--- config.mk ---
export PLATFORM = ihp-sg13g2
export DESIGN_NAME = sprite_motion
export DESIGN_NICKNAME = d
export VERILOG_FILES = /design/src/rtl/video_pkg.sv /design/src/rtl/axis_reflect.sv /design/src/rtl/sprite_motion.sv
export SDC_FILE = /design/constraint.sdc
export NUM_CORES = 1
export LEC_CHECK = 0
export BUFFER_PORTS_ARGS = -buffer_cell sg13g2_buf_2
export CORE_ASPECT_RATIO = 1.2
export CORE_MARGIN = 22
export CORE_UTILIZATION = 42
export CTS_CLUSTER_SIZE = 4
export DETAILED_ROUTE_END_ITERATION = 8
export GPL_TIMING_DRIVEN = 0
export PLACE_DENSITY_LB_ADDON = 0.05
export SLEW_MARGIN = 5
export SYNTH_ARGS = -nofsm -noshare
export SYNTH_HDL_FRONTEND = slang
export SYNTH_SLANG_ARGS = --single-unit
--- constraint.sdc ---
create_clock -name clk_in -period 4.2 [get_ports clk_in]
set_clock_uncertainty 0.15 [all_clocks]
set_input_delay 0.84 -clock clk_in [delete_from_list [all_inputs] [get_ports clk_in]]
set_output_delay 0.84 -clock clk_in [all_outputs]
set_load 0.1 [all_outputs]
--- src/rtl/video_pkg.sv ---
// Shared 720p timing constants and the motion sequencer state type.
package video_pkg;

   localparam int H_ACTIVE_DEF = 1280;
   localparam int V_ACTIVE_DEF = 720;
   localparam int RADIUS_DEF   = 64;

   typedef enum logic [2:0] {
      ST_WAIT,
      ST_LATCH,
      ST_STEP_X,
      ST_STEP_Y,
      ST_DONE
   } motion_state_t;

endpackage

--- src/rtl/axis_reflect.sv ---
// One sprite axis: holds position and direction, and on step_i advances by speed_i,
// folding back into [MIN, MAX] when the candidate overshoots the bound.
module axis_reflect #(
   parameter int WIDTH = 11,
   parameter int MIN   = 64,
   parameter int MAX   = 1215,
   parameter int INIT  = 640
) (
   input  logic             clk_i,
   input  logic             rst_ni,
   input  logic             step_i,
   input  logic             hold_i,
   input  logic [3:0]       speed_i,
   output logic [WIDTH-1:0] pos_o,
   output logic             hit_o
);

   // Two spare bits: one for sign (underflow below 0), one for the 2*MAX fold term.
   localparam int CW = WIDTH + 2;
   localparam logic signed [CW-1:0] MIN_S = CW'(MIN);
   localparam logic signed [CW-1:0] MAX_S = CW'(MAX);

   logic [WIDTH-1:0]     pos_q, pos_d;
   logic                 dir_q, dir_d;
   logic                 hit_q, hit_d;
   logic signed [CW-1:0] pos_s, spd_s, cand, fold;

   always_comb begin
      pos_s = $signed({2'b00, pos_q});
      spd_s = $signed({{(CW-4){1'b0}}, speed_i});
      cand  = dir_q ? (pos_s + spd_s) : (pos_s - spd_s);
      fold  = cand;
      pos_d = pos_q;
      dir_d = dir_q;
      hit_d = 1'b0;
      if (step_i && !hold_i) begin
         if (dir_q && (cand > MAX_S)) begin
            fold  = MAX_S + MAX_S - cand;
            dir_d = 1'b0;
            hit_d = 1'b1;
         end else if (!dir_q && (cand < MIN_S)) begin
            fold  = MIN_S + MIN_S - cand;
            dir_d = 1'b1;
            hit_d = 1'b1;
         end
         pos_d = WIDTH'(fold);
      end
   end

   always_ff @(posedge clk_i or negedge rst_ni) begin
      if (!rst_ni) begin
         pos_q <= WIDTH'(INIT);
         dir_q <= 1'b1;
         hit_q <= 1'b0;
      end else begin
         pos_q <= pos_d;
         dir_q <= dir_d;
         hit_q <= hit_d;
      end
   end

   assign pos_o = pos_q;
   assign hit_o = hit_q;

endmodule

--- src/rtl/sprite_motion.sv ---
// Per-frame sprite centre generator: one bounded, reflecting step per frame,
// sequenced at the start of vertical blanking so outputs never move in active video.
module sprite_motion
   import video_pkg::*;
#(
   parameter int H_ACTIVE = H_ACTIVE_DEF,
   parameter int V_ACTIVE = V_ACTIVE_DEF,
   parameter int RADIUS   = RADIUS_DEF
) (
   input  logic        clk_in,
   input  logic        rst_in,
   input  logic [10:0] hcount_in,
   input  logic [9:0]  vcount_in,
   input  logic [3:0]  speed_in,
   input  logic        pause_in,
   output logic [10:0] x_out,
   output logic [9:0]  y_out,
   output logic        hit_x_out,
   output logic        hit_y_out,
   output logic        frame_done_out
);

   motion_state_t state_q, state_d;
   logic [3:0]    speed_q;
   logic          pause_q;
   logic          frame_done_q;
   logic          trigger;
   logic          hold;

   assign trigger = (hcount_in == 11'd0) && (vcount_in == 10'(V_ACTIVE));
   assign hold    = pause_q || (speed_q == 4'd0);

   always_comb begin
      state_d = state_q;
      case (state_q)
         ST_WAIT:   if (trigger) state_d = ST_LATCH;
         ST_LATCH:  state_d = ST_STEP_X;
         ST_STEP_X: state_d = ST_STEP_Y;
         ST_STEP_Y: state_d = ST_DONE;
         ST_DONE:   state_d = ST_WAIT;
         default:   state_d = ST_WAIT;
      endcase
   end

   // frame_done is registered off STEP_Y so it is high exactly while in DONE.
   always_ff @(posedge clk_in or negedge rst_in) begin
      if (!rst_in) begin
         state_q      <= ST_WAIT;
         speed_q      <= 4'd0;
         pause_q      <= 1'b0;
         frame_done_q <= 1'b0;
      end else begin
         state_q      <= state_d;
         frame_done_q <= (state_q == ST_STEP_Y);
         if (state_q == ST_LATCH) begin
            speed_q <= speed_in;
            pause_q <= pause_in;
         end
      end
   end

   axis_reflect #(
      .WIDTH (11),
      .MIN   (RADIUS),
      .MAX   (H_ACTIVE - 1 - RADIUS),
      .INIT  (H_ACTIVE / 2)
   ) u_axis_x (
      .clk_i   (clk_in),
      .rst_ni  (rst_in),
      .step_i  (state_q == ST_STEP_X),
      .hold_i  (hold),
      .speed_i (speed_q),
      .pos_o   (x_out),
      .hit_o   (hit_x_out)
   );

   axis_reflect #(
      .WIDTH (10),
      .MIN   (RADIUS),
      .MAX   (V_ACTIVE - 1 - RADIUS),
      .INIT  (V_ACTIVE / 2)
   ) u_axis_y (
      .clk_i   (clk_in),
      .rst_ni  (rst_in),
      .step_i  (state_q == ST_STEP_Y),
      .hold_i  (hold),
      .speed_i (speed_q),
      .pos_o   (y_out),
      .hit_o   (hit_y_out)
   );

   assign frame_done_out = frame_done_q;

endmodule

==> impl_metrics.ini, run 1 <==
[power_and_ir_drop]
p_leak_uw = 0.530
ir_drop_uv = 4550
intPower_uw = 1330
power_uw = 2730
pwr_density_cell_mw_per_mm2 = 356
p_switching_uw = 1390
p_seq_share_pct = 24.1
combPwrFrac_pct = 69.4
clock_power_share_pct = 6.5
netSwitchingFraction_pct = 51.1

[layout]
area_growth_pct = 12.3
drive_above_1_share_pct = 13.4
post-route-util_pct = 48.5
n_antenna_cell = 0
nets = 668

[logic_synthesis]
ys_top_cells_by_area = dfrbpq_1 (24%), o21ai_1 (6.5%), nand2_1 (5.4%)
yosys.area.top_type = dfrbpq_1
synth.avg_cell_area_um2 = 12.4
ys_top_cells_by_count = nand2_1 (51), o21ai_1 (49), a21oi_1 (35), dfrbpq_1 (34), nor2_1 (33)
syn_area_mm2 = 0.00683
ys_seq_elements = 34
yosysMostFrequentCell = nand2_1
ys_seq_area_share_pct = 24.4
synth_warnings = 1
syn-num-nets = 577
ys.flop_type = dfrbpq_1
netlist_instances = 549
synth_cell_types = 34
synth_top_area_share_pct = 24.4

[grt]
grt_pass1_wl_um = 27300
antenna_found_initial = 0
grt-ovfl-total = 0
grt_usage_pct = 7.97
grt_pass1_vias = 4232
grt_max_degree = 9

[route]
viasPerCell = 6.98
drt_iter0_drc = 405
wire_per_inst_um = 26.9
vias = 4494
first_pass_iters = 7
drc = 0
postRouteWirelength_um = 17300
antenna_left = 0

[place]
port_buffers = 51
hpwl_um = 13900
gp_congestion = 0.485

[clocking]
clockBufferDepth = 2
clk_pin_slew_ns = 0.05
cts_inserted_buffers = 9
htree_num_levels = 3
cts_setup_buffers = 0
hold_buffers = 0
cts_sinks = 34
tritoncts = built
cts-resized-gates = 0
root_buffer = buf_4
clk_latency_ns = 0.23

[die]
core_mm2 = 0.0158
rows = 36
dieHeight_um = 184
die_w_um = 160
io_pins = 52
tap_cells = 0
die_area_mm2 = 0.0295
start_util_pct = 43.2

[hold_path]
hp-class = flip-flop to flip-flop
worstHoldPathCells = 1

[outcome]
outcome = finished, final reports clean

[worst_setup_path]
crit_path_end = u_axis_x.pos_o[2]
critPathKind = flip-flop to flip-flop
arrival_ns = 2.74
startpoint = speed_q[2]
rrSetupSlack_ns = 1.41
r2r-start = speed_q[2]
rr_worst_depth = 17
critPathLaunchType = flip-flop
r2r_end = u_axis_x.pos_o[2]
cp_data_required_time_ns = 4.15
crit_path_max_fanout = 8
end_kind = flip-flop

[sta]
finalCritPeriodShare_pct = 66.5
final.setup.tns_ns = 0
setup_viol = 0
maxSlewViolCount = 0
fmax_ghz = 0.358
tightest_slew_ns = 0.366
slew_headroom_pct = 85.4
hold_viol = 0
fin_crit_ns = 2.79
rsz0062_at_grt = false
drv_fanout = 0

[run]
cap_violations = 0
## layer usage
metal	wire length (um)	vias up	track usage [%]
Metal1	-	2179	-
Metal5	2	-	0
Metal2	9540	2096	22.3
Metal3	6630	217	10.7
Metal4	1130	2	0.421
## layout by cell type, fill, tap and decap left out, drive strengths merged
cell / Yosys / layout
a21o: 12 / 12
a21oi: 35 / 35
a221oi: 19 / 19
a22oi: 13 / 13
and2: 19 / 19
and3: 10 / 10
and4: 9 / 9
buf: 51 / 140
dfrbpq: 34 / 34
inv: 25 / 31
mux2: 7 / 7
nand2: 51 / 51
nand2b: 14 / 14
nand3: 20 / 20
nand3b: 7 / 7
nand4: 16 / 16
nor2: 34 / 34
nor2b: 19 / 19
nor3: 29 / 29
nor4: 22 / 22
o21ai: 49 / 49
or2: 9 / 9
or3: 7 / 7
or4: 8 / 8
xnor2: 19 / 19
xor2: 11 / 11
## state kept, by name, summed over array words and instances, names as in the netlist
register / cells
frame_done_out: 1
pause_q: 1
speed_q: 4
state_q: 3
u_axis_x.dir_q: 1
u_axis_x.hit_o: 1
u_axis_x.pos_o: 11
u_axis_y.dir_q: 1
u_axis_y.hit_o: 1
u_axis_y.pos_o: 10
## power groups by stage
stage / registers (uW) / logic [uW] / clock network (uW)
2_1_floorplan: 863 / 1230 / 0
3_3_place_gp: 661 / 1810 / 0
3_5_place_dp: 665 / 1870 / 0
4_1_cts: 659 / 1880 / 183
5_1_grt: 667 / 2060 / 198
6_report: 657 / 1890 / 177
## kinds of logic (layout without fill, tap and decap cells)
logic type	Yosys count	count (layout)	share of synthesized area (%)
mux	7	7	1.86
compound gates	128	128	19.5
simple gates	274	274	38.3
flops	34	34	24.4
buf+inv	76	171	9.60
xor+xnor	30	30	6.38
## final cells by class
cell class	count	area (um2)
Sequential cell	34	1670
Clock buffer	9	131
Timing Repair Buffer	80	673
Clock inverter	6	32.7
Fill cell	1020	8140
Buffer	51	517
Multi-Input combinational cell	439	4510
Inverter	25	138
## worst max-delay path, cell delays in order (launching register included)
cell and delay, ns:
dfrbpq_1 0.19, buf_8 0.07, buf_1 0.17, buf_4 0.15, buf_1 0.20, a21oi_1 0.11, a21oi_1 0.26, o21ai_1 0.10
buf_1 0.13, nand4_1 0.09, and3_1 0.18, a22oi_1 0.07, buf_2 0.12, buf_4 0.09, buf_1 0.16, and3_1 0.12
nor4_1 0.17, nand4_1 0.12
## per-stage QoR
stage                     cell area, um2  setup WS (ns)  std cells  hold WS [ns]
final                               7660           1.41        644         0.125
after global routing                7660           1.18        644         0.149
after CTS                           7660           1.41        644         0.132
after detailed placement            7500           1.42        629         0.117
after global placement              7290           1.90        600         0.116
after floorplan                     6830           1.93        549        0.0937
## worst min path at each step
stage	end	slack (ns)	startpoint
after floorplan	state_q[1]	0.09	state_q[2]
after global placement	state_q[1]	0.12	state_q[2]
after detailed placement	state_q[1]	0.12	state_q[2]
after CTS	state_q[1]	0.13	state_q[2]
after global routing	state_q[1]	0.15	state_q[2]
final	state_q[1]	0.12	state_q[2]
Power figures use the tool's default switching activity.
==> inputs of run 2 (changes only) <==
==> constraint.sdc (replaced) <==
create_clock -name clk_in -period 2.8 [get_ports clk_in]
set_clock_uncertainty 0.15 [all_clocks]
set_input_delay 0.56 -clock clk_in [delete_from_list [all_inputs] [get_ports clk_in]]
set_output_delay 0.56 -clock clk_in [all_outputs]
set_load 0.1 [all_outputs]
==> impl_metrics.ini, run 2 (synthesis gave the netlist of run 1 again) <==
[clocking]
root_buffer = buf_4
clockBufferDepth = 2
clk_latency_ns = 0.23
cts_inserted_buffers = 9
htree_num_levels = 3
tritoncts = built
clk_pin_slew_ns = 0.05
cts_sinks = 34
hold_buffers = 0

[power_and_ir_drop]
pwr_density_cell_mw_per_mm2 = 533
p_leak_uw = 0.529
ir_drop_uv = 6810

[layout]
final_common_cell = buf_2
n_antenna_cell = 0
final_cell_mix = buf_2 (63), buf_1 (58), nand2_1 (51), o21ai_1 (49)
nets = 670
largest_reg_flops = 11
drive_above_1_share_pct = 14.2
num-fill-cells = 1018
area_growth_pct = 12.7
final_cell_area_mm2 = 0.00769

[worst_setup_path]
cp_data_required_time_ns = 2.75
rr_worst_depth = 17
rrSetupSlack_ns = 0.22
end_kind = flip-flop
arrival_ns = 2.53
r2r_end = u_axis_x.pos_o[2]
r2r-start = speed_q[2]
critPathKind = flip-flop to flip-flop
crit_path_max_fanout = 8
critPathLaunchType = flip-flop

[hold_path]
hp-class = flip-flop to flip-flop
whs_endpoint = state_q[1]
hold_start = state_q[2]
worstHoldPathCells = 1

[grt]
grt-ovfl-total = 0
grt_pass1_wl_um = 27300
grt_pass1_vias = 4232
grt_max_degree = 9
antenna_found_initial = 0
grt_usage_pct = 7.97

[route]
metal2_length_um = 9650
route.metal4.wl_um = 1010
drc = 0
metal3WireLength_um = 6650
vias = 4495
first_pass_iters = 5
wire_per_inst_um = 26.8
postRouteWirelength_um = 17300
drt_iter0_drc = 426
viasPerCell = 6.96
antenna_left = 0

[sta]
maxSlewViolCount = 0
drv_fanout = 0
slew_headroom_pct = 85.5
rsz0062_at_grt = false
setup_viol = 0
finalCritPeriodShare_pct = 92.1
worst_slack_ns = 0.221
fmax_ghz = 0.388
fin_crit_ns = 2.58
final.setup.tns_ns = 0
tightest_slew_ns = 0.363
hold_viol = 0

[place]
port_buffers = 51
hpwl_um = 13900
gp_congestion = 0.485
placed_area_mm2 = 0.00750
post-place-ws_ns = 0.0221

[die]
rows = 36
die_w_um = 160
core_mm2 = 0.0158
start_util_pct = 43.2
tap_cells = 0
die_area_mm2 = 0.0295
io_pins = 52
dieHeight_um = 184

[run]
cap_violations = 0

[outcome]
outcome = finished, final reports clean
==> run 2: cell types whose count changed in the layout (fill, tap and decap cells not counted) <==
cell     before  now
buf_2        59   63
buf_1        60   58
a21oi_1      35   34
a21oi_2       0    1
inv_1        30   29
inv_2         1    2
==> run 2: how the worst max path moves through the flow <==
stage,start,slack [ns],to,cells past startpoint
2_1_floorplan,u_axis_x.pos_o[2],0.53,u_axis_x.pos_o[9],11
3_3_place_gp,u_axis_x.pos_o[0],0.50,u_axis_x.pos_o[3],13
3_5_place_dp,speed_q[2],0.02,u_axis_x.pos_o[2],17
4_1_cts,speed_q[2],0.01,u_axis_x.pos_o[2],17
5_1_grt,speed_q[2],0.03,u_axis_x.pos_o[2],17
6_report,speed_q[2],0.22,u_axis_x.pos_o[2],17
==> run 2: area by class of cell <==
cell class	instances	area (um2)	share of cell area, %
buffer	51	517	6.72
clock buffer	9	131	1.70
clock inverter	6	32.7	0.425
inverter	25	140	1.82
multi-input combinational	439	4510	58.6
sequential	34	1670	21.7
timing repair buffer	82	695	9.04
==> run 2: routing by layer <==
metal / global-route usage [%] / up-vias / part of all wire [%]
Metal4: 0.421 / 2 / 5.8
Metal1: - / 2187 / -
Metal5: 0 / - / 0.017
Metal2: 22.3 / 2097 / 56
Metal3: 10.7 / 209 / 38
==> run 2: through the flow <==
stage / cells / power [uW] / utilization (%) / hold WS, ns
4_1_cts: 644 / 4080 / 48.5 / 0.132
2_1_floorplan: 549 / 3130 / - / 0.0937
3_3_place_gp: 600 / 3710 / 46.1 / 0.116
5_1_grt: 646 / 4390 / 48.7 / 0.149
3_5_place_dp: 629 / 3800 / 47.4 / 0.117
6_report: 646 / 4100 / 48.7 / 0.125
==> run 2: power by group <==
| group | switching (uW) | total (uW) | internal (uW) |
|---|---|---|---|
| Clock | 141 | 266 | 125 |
| Combinational | 1880 | 2850 | 965 |
| Sequential | 70.0 | 986 | 916 |
| Total | 2090 | 4100 | 2000 |
==> run 2: timing repair <==
action,CTS,global route
setup endpoints to repair,0,11
setup buffers,0,2
gates resized for setup,0,5
==> run 2: critical path, cell delays in order, from the launching register on <==
cell,delay (ns)
dfrbpq_1,0.18
buf_8,0.07
buf_1,0.14
buf_4,0.12
buf_2,0.13
a21oi_1,0.10
a21oi_2,0.09
o21ai_1,0.11
buf_1,0.15
nand4_1,0.19
and3_1,0.17
a22oi_1,0.08
buf_2,0.13
buf_4,0.12
buf_2,0.13
a221oi_1,0.09
nor4_1,0.17
nand4_1,0.12
